`src/rtl/dmem_port_arbiter.sv`:
```
// Single-port data memory arbiter: CPU MEM stage vs. debug/loader, fixed CPU
// priority with a starvation guard. Define DMEM_ARB_PERF_EN to build stall_count.
module dmem_port_arbiter #(
  parameter int AW         = 8,
  parameter int STARVE_MAX = 4
) (
  input  logic          clk,
  input  logic          rst_n,
  input  logic          cpu_req,
  input  logic          cpu_we,
  input  logic [AW-1:0] cpu_addr,
  input  logic [15:0]   cpu_wdata,
  input  logic          fwd_sel,
  input  logic [15:0]   fwd_data,
  output logic          cpu_stall,
  output logic          cpu_rvalid,
  output logic [15:0]   cpu_rdata,
  input  logic          dbg_req,
  input  logic          dbg_we,
  input  logic [AW-1:0] dbg_addr,
  input  logic [15:0]   dbg_wdata,
  output logic          dbg_ack,
  output logic [15:0]   dbg_rdata,
  output logic          mem_en,
  output logic          mem_we,
  output logic [AW-1:0] mem_addr,
  output logic [15:0]   mem_wdata,
  input  logic [15:0]   mem_rdata,
  output logic [15:0]   stall_count
);

  typedef enum logic [1:0] {D_IDLE, D_ISSUED, D_ACK} dstate_t;

  dstate_t       r_state;
  logic [3:0]    r_starve_cnt;
  logic          r_mem_en, r_mem_we, r_cpu_rd, r_cpu_rvalid, r_dbg_ack;
  logic [AW-1:0] r_mem_addr;
  logic [15:0]   r_mem_wdata;

  logic w_dbg_elig, w_grant_dbg, w_grant_cpu, w_starved;

  assign w_dbg_elig  = dbg_req && (r_state == D_IDLE);
  assign w_starved   = (r_starve_cnt == 4'(STARVE_MAX));
  assign w_grant_dbg = w_dbg_elig && (!cpu_req || w_starved);
  assign w_grant_cpu = cpu_req && !w_grant_dbg;
  assign cpu_stall   = cpu_req && w_grant_dbg;

  always_ff @(posedge clk or negedge rst_n) begin
    if (!rst_n) begin
      r_mem_en    <= 1'b0;
      r_mem_we    <= 1'b0;
      r_mem_addr  <= '0;
      r_mem_wdata <= '0;
    end else if (w_grant_dbg) begin
      r_mem_en    <= 1'b1;
      r_mem_we    <= dbg_we;
      r_mem_addr  <= dbg_addr;
      r_mem_wdata <= dbg_wdata;
    end else if (w_grant_cpu) begin
      r_mem_en    <= 1'b1;
      r_mem_we    <= cpu_we;
      r_mem_addr  <= cpu_addr;
      r_mem_wdata <= fwd_sel ? fwd_data : cpu_wdata;
    end else begin
      r_mem_en    <= 1'b0;
      r_mem_we    <= 1'b0;
    end
  end

  always_ff @(posedge clk or negedge rst_n) begin
    if (!rst_n)
      r_starve_cnt <= '0;
    else if (w_grant_dbg || !w_dbg_elig)
      r_starve_cnt <= '0;
    else if (w_grant_cpu && !w_starved)
      r_starve_cnt <= r_starve_cnt + 4'd1;
  end

  // dbg_ack is a registered decode of the ACK state; read data arrives with it.
  always_ff @(posedge clk or negedge rst_n) begin
    if (!rst_n) begin
      r_state   <= D_IDLE;
      r_dbg_ack <= 1'b0;
    end else begin
      r_dbg_ack <= 1'b0;
      case (r_state)
        D_IDLE:   if (w_grant_dbg) r_state <= D_ISSUED;
        D_ISSUED: begin
          r_state   <= D_ACK;
          r_dbg_ack <= 1'b1;
        end
        default:  r_state <= D_IDLE;
      endcase
    end
  end

  always_ff @(posedge clk or negedge rst_n) begin
    if (!rst_n) begin
      r_cpu_rd     <= 1'b0;
      r_cpu_rvalid <= 1'b0;
    end else begin
      r_cpu_rd     <= w_grant_cpu && !cpu_we;
      r_cpu_rvalid <= r_cpu_rd;
    end
  end

`ifdef DMEM_ARB_PERF_EN
  logic [15:0] r_stall_count;
  always_ff @(posedge clk or negedge rst_n) begin
    if (!rst_n)
      r_stall_count <= '0;
    else if (cpu_stall && r_stall_count != 16'hFFFF)
      r_stall_count <= r_stall_count + 16'd1;
  end
  assign stall_count = r_stall_count;
`else
  assign stall_count = 16'h0000;
`endif

  assign mem_en     = r_mem_en;
  assign mem_we     = r_mem_we;
  assign mem_addr   = r_mem_addr;
  assign mem_wdata  = r_mem_wdata;
  assign cpu_rvalid = r_cpu_rvalid;
  assign cpu_rdata  = mem_rdata;
  assign dbg_ack    = r_dbg_ack;
  assign dbg_rdata  = mem_rdata;

endmodule

```
`config.mk`:
```
export PLATFORM = asap7
export DESIGN_NAME = dmem_port_arbiter
export DESIGN_NICKNAME = d
export VERILOG_FILES = /design/src/rtl/dmem_port_arbiter.sv
export SDC_FILE = /design/constraint.sdc
export NUM_CORES = 1
export LEC_CHECK = 0
export BUFFER_PORTS_ARGS = -buffer_cell BUFx2_ASAP7_75t_R
export CAP_MARGIN = 40
export CORE_ASPECT_RATIO = 1.2
export CORE_MARGIN = 1
export CORE_UTILIZATION = 40
export CORNER = BC
export CTS_CLUSTER_DIAMETER = 10
export DETAILED_ROUTE_END_ITERATION = 16
export PLACE_DENSITY = 0.78
export SLEW_MARGIN = 20
export SYNTH_ARGS = -nofsm -noshare
export SYNTH_HDL_FRONTEND = slang
export SYNTH_SLANG_ARGS = --single-unit
```
`constraint.sdc`:
```
# times in ps, capacitances in fF
create_clock -name clk -period 160 [get_ports clk]
set_input_delay 8 -clock clk [delete_from_list [all_inputs] [get_ports clk]]
set_output_delay 8 -clock clk [all_outputs]
set_load 1 [all_outputs]
```
* After elaboration in Yosys (flattened, before gate mapping)
Cells that the tools add are included.
** Operators by class
- Equal/unequal tests :: 3
- $add $sub $neg :: 1
- Multiplexer cells :: 14
- Reductions and logical operators :: 16
** Operator list (number)
- two-way mux 16 bit :: 3
- two-way mux 8 bit :: 2
- two-way mux 4 bit :: 2
- logical AND 1 bit :: 6
- zero test 1 bit :: 5
- two-way mux 1 bit :: 5
- adder 4 x 1 -> 4 bit (second input constant) :: 1
- == test 4 x 3 -> 1 bit (second input constant) :: 1
- case mux 2 bit (2 select lines) :: 1
- nonzero test 2 bit :: 2
- == test 2 x 1 -> 1 bit (second input constant) :: 1
- zero test 2 bit :: 1
- logical OR 1 bit :: 2
- two-way mux 2 bit :: 1
- != test 2 bit (second input constant) :: 1
** Storage, ports and cells
- Logic and storage cells :: 43
- Flip-flop bits (word level) :: 35

* Logic depth before layout (Yosys ltp)
Gate-level depths: netlist (run 1).
- Depth in word-level cells :: 8
- Mapped depth :: 5
- Mapped depth without buffers :: 4

* Least setup slack after synthesis (run 1)
Ideal clock, no wire load.
- Kind :: flip-flop to flip-flop
- Start point :: reg r_starve_cnt[0]
- End point :: reg r_mem_wdata[10], in the netlist mem_wdata[10]
- Slack :: -12.0 ps
- Arrival time :: 157.2 ps
- Setup time :: 14.8 ps
- Period minus slack after synthesis :: 172.0 ps
- Stages on the path, launching flop included :: 6
- Required time :: 145.2 ps
- Cell sequence :: DFFASRHQNx1 -> NAND2x2 -> OR3x4 -> NAND2x2 -> BUFx3 -> AO221x2
** On the way
- Cells in the longest elaborated chain, start to end :: 6
- Elaborated cells on any way between the ends :: 7
- Classes of those cells :: 1 x eq/ne; 1 x mux; 5 x reduce/logical
** RTL lines
- start, declared :: RTL line 35 : logic [3:0] r_starve_cnt;
- start signal, assigned :: RTL line 76 : r_starve_cnt <= r_starve_cnt + 4'd1;
- == test 4 x 3 -> 1 bit (*) :: RTL line 43 : assign w_starved = (r_starve_cnt == 4'(STARVE_MAX));
- logical OR 1 bit (*) :: RTL line 44 : assign w_grant_dbg = w_dbg_elig && (!cpu_req || w_starved);
- logical AND 1 bit (*) :: RTL line 44
- zero test 1 bit :: RTL line 45 : assign w_grant_cpu = cpu_req && !w_grant_dbg;
- logical AND 1 bit :: RTL line 45
- nonzero test 2 bit (no source line)
- end signal, assigned :: RTL line 58 : r_mem_wdata <= dbg_wdata;
- end signal, assigned :: RTL line 63 : r_mem_wdata <= fwd_sel ? fwd_data : cpu_wdata;
- end, declared :: RTL line 38 : logic [15:0] r_mem_wdata;
Mark *: on every way between the ends. The rest lies on a longest branch, timed or not.
A chain may end at the register's enable or synchronous reset.

* Worst setup path after layout (run 1)
- Start point :: reg r_starve_cnt[0]
- End point :: out cpu_stall
** On the way
- Cells in the longest elaborated chain, start to end :: 4
** RTL lines
- == test 4 x 3 -> 1 bit :: RTL line 43
- logical OR 1 bit :: RTL line 44
- logical AND 1 bit :: RTL line 44
- logical AND 1 bit :: RTL line 46 : assign cpu_stall = cpu_req && w_grant_dbg;
- end, declared :: RTL line 15 : output logic cpu_stall,
No other way between the ends.

==> results of run 1 <==
layer usage:
metal	vias to the layer above	share of wire, %
M1	1114	-
M2	1506	32
M3	224	48
M4	77	13
M5	12	6.8
M6	0	0.12
M7	-	0
cells in the final DEF (no fill, tap or decap):
master	count
AND3x4	1
BUFx8	1
AO221x2	9
OR2x2	8
BUFx12	1
AO21x1	16
AND3x1	22
TIEHIx1	35
BUFx3	18
BUFx4	1
XOR2x2	2
NAND3x2	1
INVx3	1
DFFASRHQNx1	35
INVx1	35
OAI21x1	1
AO32x1	1
AND2x2	38
TIELOx1	16
NOR2x2	1
NAND2x2	2
OA211x2	8
OR3x2	1
OR4x2	1
OR3x4	1
BUFx2	159
BUFx6f	5
AO221x1	15
worst max-delay path, cell delays in order, from the launching register on:
cell and delay, ps:
DFFASRHQNx1 52, NAND2x2 8, OR3x4 35, NAND2x2 10, AND3x1 19, BUFx3 13
layout make-up:
class	count	area [sq um]	share of cell area [%]
Clock buffer	7	0.773	1.63
Clock inverter	1	0.0729	0.154
Inverter	35	1.53	3.23
Multi-Input combinational cell	128	13.7	29.0
Sequential cell	35	13.3	28.0
Tap cell	72	2.10	4.43
Tie cell	51	2.23	4.71
Timing Repair Buffer	178	13.6	28.8
stage by stage:
| stage | hold slack (ps) | util [%] | area (sq um) | TNS [ps] | worst slack, ps |
|---|---|---|---|---|---|
| after detailed placement | 16.0 | 51.7 | 41.2 | -43.6 | -3.10 |
| after CTS | 0.754 | 59.2 | 47.2 | -209 | -24.2 |
| after global placement | 16.0 | 51.7 | 41.2 | -10.5 | -1.28 |
| final | 0.296 | 59.4 | 47.4 | -320 | -24.0 |
| after global routing | 0.435 | 59.4 | 47.4 | -427 | -29.0 |
| after floorplan | -8.90 | - | 35.0 | -72.0 | -8.23 |
repair_timing:
action | CTS | global route
gates cloned | 2 | 1
setup buffers | 6 | 4
hold buffers | 55 | 0
setup endpoints to repair | 27 | 30
pin swaps | 9 | 6
gates resized for setup | 9 | 6
hold endpoints to repair | 61 | 0
sequential cells by signal (all words and copies together), names as in the netlist:
| register | cells |
|---|---|
| mem_wdata | 16 |
| mem_addr | 8 |
| r_starve_cnt | 4 |
| r_state | 2 |
| cpu_rvalid | 1 |
| dbg_ack | 1 |
| mem_en | 1 |
| mem_we | 1 |
| r_cpu_rd | 1 |
path summary, 6_finish.rpt:
check / cells past startpoint / startpoint / endpoint
max reg2reg: 6 / r_state[1] / mem_wdata[7]
max: 5 / r_starve_cnt[0] / cpu_stall
min reg2reg: 1 / r_cpu_rd / cpu_rvalid
min in group clk: 4 / cpu_wdata[0] / mem_wdata[0]
max in group asynchronous: 4 / rst_n / mem_wdata[0]
min: 3 / rst_n / cpu_rvalid
power groups by stage:
stage / clock network (mW) / logic [mW] / registers, mW
final: 0.231 / 0.294 / 0.297
after global routing: 0.242 / 0.309 / 0.299
after CTS: 0.232 / 0.296 / 0.297
after detailed placement: 0 / 0.251 / 0.305
after global placement: 0 / 0.248 / 0.305
after floorplan: 0 / 0.179 / 0.305
cell usage after synthesis:
cell / number
NAND2x2: 2
OA211x2: 8
AO221x1: 15
BUFx6f: 1
TIEHIx1: 1
NOR2x1: 1
OR3x4: 1
AND2x2: 38
OR4x2: 1
BUFx3: 4
NAND3x1: 1
INVx1: 35
DFFASRHQNx1: 35
OR3x2: 1
TIELOx1: 1
XOR2x2: 2
OR2x2: 8
AO32x1: 1
AO221x2: 9
AO21x1: 16
AND3x1: 23
BUFx2: 54
OAI21x1: 1
cells by family (layout without fill, tap and decap cells):
group,Yosys count,in the layout
xor gates and xnor gates,2,2
DFF,35,35
other,2,51
buffers and inverters,94,221
AOI/OAI and AO/OA,50,50
and+or+nand+nor,76,76
==> flow_metrics.py, run 1 <==
metrics = {
    "timing": {
        "skew_ps": 3.28,
        "finalCritPeriodShare_pct": 115,
        "worstMarginPinSlew_ps": 85.4,
        "rsz0062_at_grt": "true",
        "period_needed_ps": 184,
        "max_freq_mhz": 5440,
        "layout_setup_ws_ps": -24.0,
        "hold_viol": 0,
        "slew_headroom_pct": 73.3,
        "setup_violations": 27,
        "slew_violations": 0,
    },
    "critical_path": {
        "criticalPathCategory": "flip-flop to output pin",
        "cp.arrival_ps": 176,
        "crit_path_end_kind": "output pin",
        "r2r_slack_ps": -15,
        "crit_fanout": 2,
        "critPathRequiredTime_ps": 152,
        "crit_path_start_kind": "flip-flop",
    },
    "outcome": {
        "violations": "setup timing",
        "status": "finished with violations",
    },
    "power": {
        "power_mw": 0.822,
        "powerDensity_nw_per_um2": 17400,
        "pwr-share-clk_pct": 28.1,
        "p_seq_share_pct": 36.2,
        "p_sw_mw": 0.250,
        "comb_power_share_pct": 35.8,
        "cellLeakagePower_nw": 24.9,
        "p_int_mw": 0.572,
        "swShare_pct": 30.4,
        "max-vdd-ir-drop_v": 0.00424,
    },
    "placement": {
        "dp.cells": 435,
        "port_buffers": 99,
        "hpwlAfterDp_microns": 599,
        "gp_congestion": 0.534,
    },
    "cells_and_area": {
        "num_antenna_cells": 0,
        "nFillCells": 442,
        "drive_gt1_share_pct": 59.5,
        "syn_to_final_growth_pct": 44.5,
        "fin_cells": 507,
        "num-nets-final": 521,
    },
    "drt": {
        "drt_iter0_drc": 46,
        "drc": 0,
        "routed_via_density": 5.79,
        "wl_microns": 844,
        "wl_m4_microns": 106,
        "vias": 2933,
        "wl_m3_microns": 404,
        "drtPass1Iterations": 4,
        "wl_per_cell_microns": 1.66,
        "ant_nets": 0,
        "routedLengthm2_microns": 274,
    },
    "cts": {
        "cts_tree": "done",
        "clk_pin_slew_ps": 25,
        "clk_path_buf_depth": 2,
        "clock_sinks": 35,
        "clock_latency_ps": 39,
        "cts_made_buffers": 5,
        "cts_root_buf": "BUFx2",
        "h-tree-depth": 2,
    },
    "hold_path": {
        "hp-class": "primary input to async pin",
    },
    "floorplan": {
        "rows": 36,
        "dieArea_sq_um": 122,
        "io_pins": 164,
        "die_w_microns": 10.3,
        "die_h_microns": 11.9,
        "start_util_pct": 41.1,
        "core_area_sq_um": 79.8,
    },
    "logic_synthesis": {
        "synth_area_leaders": "DFFASRHQNx1 40%, BUFx2 12%, AND2x2 10%",
        "synth_compound_area_share_pct": 18.9,
        "seq_area_frac_synth_pct": 40.5,
        "syn_inst": 259,
        "synth_top_area_share_pct": 40.5,
        "synth_comb_area_leader": "simple AND/OR/NAND/NOR gates",
        "synth-xor-area-share_pct": 0.979,
        "synth_fa_ha_area_share_pct": 0,
        "yosys_warnings": 1,
        "syn_avg_cell_area_sq_um": 0.126,
        "ys_ff_latch": 35,
        "synthesis.area_sq_um": 32.8,
        "synth_cell_types": 23,
        "synth-simple-area-share_pct": 21.1,
        "yosys.area.top_type": "DFFASRHQNx1",
    },
    "global_routing": {
        "grt_max_degree": 25,
        "grt_pass1_wl_mm": 1.36,
        "gr-total-overflow": 0,
        "grt.m3_usage_pct": 18.5,
        "grt_util_all_layers_pct": 8.56,
        "grt_pass1_vias": 3020,
        "top_usage_layer": "M3",
        "use_m2_pct": 15.5,
        "grt_use_m4_pct": 4.15,
    },
    "flow_run": {
        "max_cap_violations": 0,
    },
}
No activity file was read; power rests on OpenSTA's default activity.
==> inputs of run 2 (changes only) <==
--- a/config.mk
+++ b/config.mk
@@ -5,6 +5,7 @@
 export SDC_FILE = /design/constraint.sdc
 export NUM_CORES = 1
 export LEC_CHECK = 0
+export ABC_CLOCK_PERIOD_IN_PS = 160
 export BUFFER_PORTS_ARGS = -buffer_cell BUFx2_ASAP7_75t_R
 export CAP_MARGIN = 40
 export CORE_ASPECT_RATIO = 1.2
@@ -14,6 +15,7 @@
 export CTS_CLUSTER_DIAMETER = 10
 export DETAILED_ROUTE_END_ITERATION = 16
 export PLACE_DENSITY = 0.78
+export SKIP_CTS_REPAIR_TIMING = 1
 export SLEW_MARGIN = 20
 export SYNTH_ARGS = -nofsm -noshare
 export SYNTH_HDL_FRONTEND = slang
==> run 2 against run 1 <==
  * The run still ends with setup timing unresolved
  * Non-clock buffer count increased by 1
  * Final area decreased by 0.12%
  * First-iteration DRC count increased by 8.7%
  * Clock power about the same
==> flow_metrics.py, run 2 (same netlist as run 1, synthesis figures left out) <==
metrics = {
    "timing": {
        "hold_viol": 0,
        "finalCritPeriodShare_pct": 119,
        "layout_setup_ws_ps": -29.9,
        "whs_ps": 1.23,
        "worstMarginPinSlew_ps": 110,
        "rsz0062_at_grt": "true",
        "period_needed_ps": 190,
        "setup_violations": 25,
        "skew_ps": 3.39,
        "slew_headroom_pct": 65.7,
        "max_freq_mhz": 5270,
        "slew_violations": 0,
    },
    "flow_run": {
        "max_cap_violations": 0,
    },
    "cts": {
        "clk_pin_slew_ps": 25,
        "clk_path_buf_depth": 2,
        "clock_latency_ps": 39,
        "h-tree-depth": 2,
        "cts_tree": "done",
        "cts_root_buf": "BUFx2",
        "clock_sinks": 35,
        "cts_made_buffers": 5,
    },
    "placement": {
        "hpwlAfterDp_microns": 599,
        "gp_congestion": 0.534,
        "port_buffers": 99,
    },
    "critical_path": {
        "crit_slowest_cell": "DFFASRHQNx1",
        "worstPathBufferInverterCount": 1,
        "criticalPathCategory": "flip-flop to output pin",
        "r2r.worst_path.cells": 6,
        "crit_path_end_kind": "output pin",
        "critPathRequiredTime_ps": 152,
        "cp_top_family": "simple AND/OR/NAND/NOR gates",
        "crit_top_cell": "NAND2x2",
        "crit_path_start_kind": "flip-flop",
        "cp_slowest_stage_delay_ps": 52,
        "crit_cells": 5,
        "cp.arrival_ps": 182,
        "crit_fanout": 7,
        "crit_chain": "NAND2x2 > OR3x4 > NAND2x2 > AND3x1 > BUFx3",
    },
    "global_routing": {
        "grt_max_degree": 36,
        "grt_util_all_layers_pct": 7.43,
        "use_m2_pct": 14.1,
        "grt_pass1_vias": 2622,
        "grt.m3_usage_pct": 14.5,
        "gr-total-overflow": 0,
        "grt_pass1_wl_mm": 1.17,
        "grt_use_m4_pct": 4.50,
        "top_usage_layer": "M3",
    },
    "hold_path": {
        "hp-class": "primary input to async pin",
    },
    "cells_and_area": {
        "num-nets-final": 522,
        "syn_to_final_growth_pct": 44.4,
        "drive_gt1_share_pct": 59.4,
        "layout_commonest_cell": "BUFx2",
        "layout_common_cells": "159 x BUFx2, 38 x AND2x2, 35 x INVx1, 35 x DFFASRHQNx1, 35 x TIEHIx1",
        "largest_reg_flops": 16,
        "final_util_pct": 59.3,
        "nFillCells": 434,
        "num_antenna_cells": 0,
    },
    "floorplan": {
        "start_util_pct": 41.1,
        "die_w_microns": 10.3,
        "core_area_sq_um": 79.8,
        "die_h_microns": 11.9,
        "dieArea_sq_um": 122,
        "io_pins": 164,
        "rows": 36,
    },
    "power": {
        "max-vdd-ir-drop_v": 0.00424,
        "powerDensity_nw_per_um2": 17400,
        "cellLeakagePower_nw": 24.6,
    },
    "drt": {
        "wl_microns": 827,
        "drt_iter0_drc": 50,
        "ant_nets": 0,
        "wl_per_cell_microns": 1.63,
        "vias": 2863,
        "routed_via_density": 5.64,
        "drc": 0,
        "drtPass1Iterations": 4,
    },
    "outcome": {
        "status": "finished with violations",
        "violations": "setup timing",
    },
}
run 2: area by class of cell:
class	count	area (sq um)	share of cell area [%]
tie cells	51	2.23	4.72
well taps	72	2.10	4.44
inverters	35	1.53	3.24
clock buffers	7	0.773	1.63
repair buffers	179	13.7	29.0
flip-flops and latches	35	13.3	28.1
multi-input cells	128	13.6	28.8
clock inverters	1	0.0729	0.154
run 2: worst register-to-register path, stage delays in order, from the launching register on:
cell	delay, ps
DFFASRHQNx1	52
NAND2x2	9
OR3x4	34
NAND2x2	15
BUFx3	20
BUFx3	15
AO221x2	20
run 2: final timing paths:
path | start | end | slack [ps]
max in group asynchronous | rst_n | mem_we | 106
setup / recovery | r_starve_cnt[3] | cpu_stall | -30
min in group clk | cpu_wdata[13] | mem_wdata[13] | 3
setup reg to reg | r_starve_cnt[3] | mem_wdata[8] | -18
hold reg to reg | r_cpu_rd | cpu_rvalid | 32
hold / removal | rst_n | r_state[1] | 1
run 2: power by group:
group          internal, mW  switching [mW]  total (mW)
Sequential            0.287          0.0108       0.298
Combinational         0.170           0.123       0.293
Clock                 0.116           0.115       0.230
Total                 0.572           0.248       0.821
run 2: per-layer routing:
metal	vias to the layer above	wire length [microns]
M4	74	112
M1	1117	-
M7	-	0
M5	12	50
M6	0	1
M3	216	398
M2	1444	265
run 2: through the flow:
stage / area, sq um / setup TNS [ps] / cells / setup WS (ps) / total power, mW
2_1_floorplan: 35.0 / -72.0 / 308 / -8.23 / 0.485
3_3_place_gp: 41.2 / -10.5 / 435 / -1.28 / 0.553
3_5_place_dp: 41.2 / -43.6 / 435 / -3.10 / 0.556
4_1_cts: 42.1 / -173 / 443 / -45.8 / 0.780
5_1_grt: 47.3 / -310 / 508 / -35.8 / 0.849
6_report: 47.3 / -186 / 508 / -29.9 / 0.821
==> inputs of run 3 (changes only) <==
--- a/config.mk
+++ b/config.mk
@@ -15,6 +15,7 @@
 export CTS_CLUSTER_DIAMETER = 10
 export DETAILED_ROUTE_END_ITERATION = 16
 export PLACE_DENSITY = 0.78
+export RECOVER_POWER = 100
 export SKIP_CTS_REPAIR_TIMING = 1
 export SLEW_MARGIN = 20
 export SYNTH_ARGS = -nofsm -noshare
==> run 3 against run 2 <==
  * The flow still finishes with violations (setup timing)
  * Utilization barely moved
  * Sequential power is essentially flat
  * Clock power barely moved
  * Critical path type unchanged
  * Critical endpoint unchanged
==> flow_metrics.py, run 3 (same netlist as run 1, synthesis figures left out) <==
metrics = {
    "floorplan": {
        "io_pins": 164,
        "rows": 36,
        "die_h_microns": 11.9,
        "die_w_microns": 10.3,
        "dieArea_sq_um": 122,
        "start_util_pct": 41.1,
        "core_area_sq_um": 79.8,
    },
    "drt": {
        "wl_per_cell_microns": 1.63,
        "drc": 0,
        "routed_via_density": 5.63,
        "wl_m3_microns": 398,
        "drt_iter0_drc": 50,
        "wl_microns": 827,
        "routedLengthm2_microns": 264,
        "drtPass1Iterations": 4,
        "vias": 2862,
        "ant_nets": 0,
        "wl_m4_microns": 112,
    },
    "cells_and_area": {
        "layout_commonest_cell": "BUFx2",
        "num_antenna_cells": 0,
        "layout_common_cells": "161 x BUFx2, 38 x AND2x2, 35 x INVx1, 35 x DFFASRHQNx1, 35 x TIEHIx1",
        "num-nets-final": 522,
        "syn_to_final_growth_pct": 44.3,
        "drive_gt1_share_pct": 59.4,
        "largest_reg_flops": 16,
        "final_util_pct": 59.2,
    },
    "cts": {
        "clock_sinks": 35,
        "clock_latency_ps": 39,
        "clk_path_buf_depth": 2,
        "cts_made_buffers": 5,
        "clk_pin_slew_ps": 25,
        "cts_tree": "done",
        "cts_root_buf": "BUFx2",
        "h-tree-depth": 2,
    },
    "critical_path": {
        "cp_top_family": "simple AND/OR/NAND/NOR gates",
        "crit_path_end_kind": "output pin",
        "r2r_slack_ps": -18,
        "critPathRequiredTime_ps": 152,
        "crit_chain": "NAND2x2 > OR3x4 > NAND2x2 > AND3x1 > BUFx3",
        "crit_top_cell": "NAND2x2",
        "crit_slowest_cell": "DFFASRHQNx1",
        "cp_slowest_stage_delay_ps": 52,
        "cp.arrival_ps": 182,
        "criticalPathCategory": "flip-flop to output pin",
        "crit_path_start_kind": "flip-flop",
        "worstPathBufferInverterCount": 1,
        "crit_fanout": 7,
    },
    "timing": {
        "slew_violations": 0,
        "finalCritPeriodShare_pct": 119,
        "worstMarginPinSlew_ps": 110,
        "max_freq_mhz": 5270,
        "setup_violations": 25,
        "layout_setup_ws_ps": -29.9,
        "hold_viol": 0,
        "skew_ps": 3.39,
        "rsz0062_at_grt": "true",
        "period_needed_ps": 190,
        "slew_headroom_pct": 65.7,
    },
    "flow_run": {
        "max_cap_violations": 0,
    },
    "global_routing": {
        "grt_max_degree": 36,
        "top_usage_layer": "M3",
        "grt_pass1_wl_mm": 1.17,
        "use_m2_pct": 14.1,
        "grt.m3_usage_pct": 14.5,
        "grt_use_m4_pct": 4.50,
        "gr-total-overflow": 0,
        "grt_util_all_layers_pct": 7.43,
        "grt_pass1_vias": 2622,
    },
    "placement": {
        "port_buffers": 99,
        "hpwlAfterDp_microns": 599,
        "dpl_worst_slack_ps": -3.10,
        "gp_congestion": 0.534,
    },
    "power": {
        "powerDensity_nw_per_um2": 17400,
        "p_sw_mw": 0.248,
        "swShare_pct": 30.3,
        "power_mw": 0.820,
        "p_seq_share_pct": 36.3,
        "cellLeakagePower_nw": 24.6,
        "max-vdd-ir-drop_v": 0.00424,
        "comb_power_share_pct": 35.6,
        "pwr-share-clk_pct": 28.1,
        "p_int_mw": 0.572,
    },
    "outcome": {
        "status": "finished with violations",
        "violations": "setup timing",
    },
    "hold_path": {
        "hp-class": "primary input to async pin",
    },
}
## run 3: worst reg2reg max path, stage delays in order, from the launching register on
cell and delay, ps:
DFFASRHQNx1 52, NAND2x2 9, OR3x4 34, NAND2x2 15, BUFx3 20, BUFx3 15
AO221x2 20
## run 3: area by class of cell
cell class              instances  area (sq um)
clock inverters                 1        0.0729
clock buffers                   7         0.773
repair buffers                179          13.7
inverters                      35          1.53
fillers                       435          32.5
flip-flops and latches         35          13.3
well taps                      72          2.10
multi-input cells             128          13.6
tie cells                      51          2.23
## run 3: power groups by stage
| stage | sequential (mW) | clock, mW | combinational (mW) |
|---|---|---|---|
| after floorplan | 0.305 | 0 | 0.179 |
| after global placement | 0.305 | 0 | 0.248 |
| after detailed placement | 0.305 | 0 | 0.251 |
| after CTS | 0.298 | 0.232 | 0.251 |
| after global routing | 0.299 | 0.242 | 0.307 |
| final | 0.298 | 0.230 | 0.292 |
## run 3: path summary, 6_finish.rpt
path,end,cells after the start,from
hold reg to reg,cpu_rvalid,1,r_cpu_rd
setup / recovery,cpu_stall,5,r_starve_cnt[3]
min in group clk,mem_wdata[13],4,cpu_wdata[13]
setup reg to reg,mem_wdata[8],6,r_starve_cnt[3]
hold / removal,r_state[1],3,rst_n
max in group asynchronous,mem_we,4,rst_n
## run 3: per-stage QoR
| stage | instances | cell area, sq um | setup TNS (ps) | hold slack, ps |
|---|---|---|---|---|
| 2_1_floorplan | 308 | 35.0 | -72.0 | -8.90 |
| 3_3_place_gp | 435 | 41.2 | -10.5 | 16.0 |
| 3_5_place_dp | 435 | 41.2 | -43.6 | 16.0 |
| 4_1_cts | 443 | 42.1 | -173 | -19.4 |
| 5_1_grt | 508 | 47.3 | -310 | 2.85 |
| 6_report | 508 | 47.3 | -186 | 1.22 |
## run 3: metal layers
layer | share of wire, % | up-vias
M1 | - | 1117
M2 | 32 | 1443
M3 | 48 | 216
M4 | 14 | 74
M5 | 6.0 | 12
M6 | 0.12 | 0
M7 | 0 | -
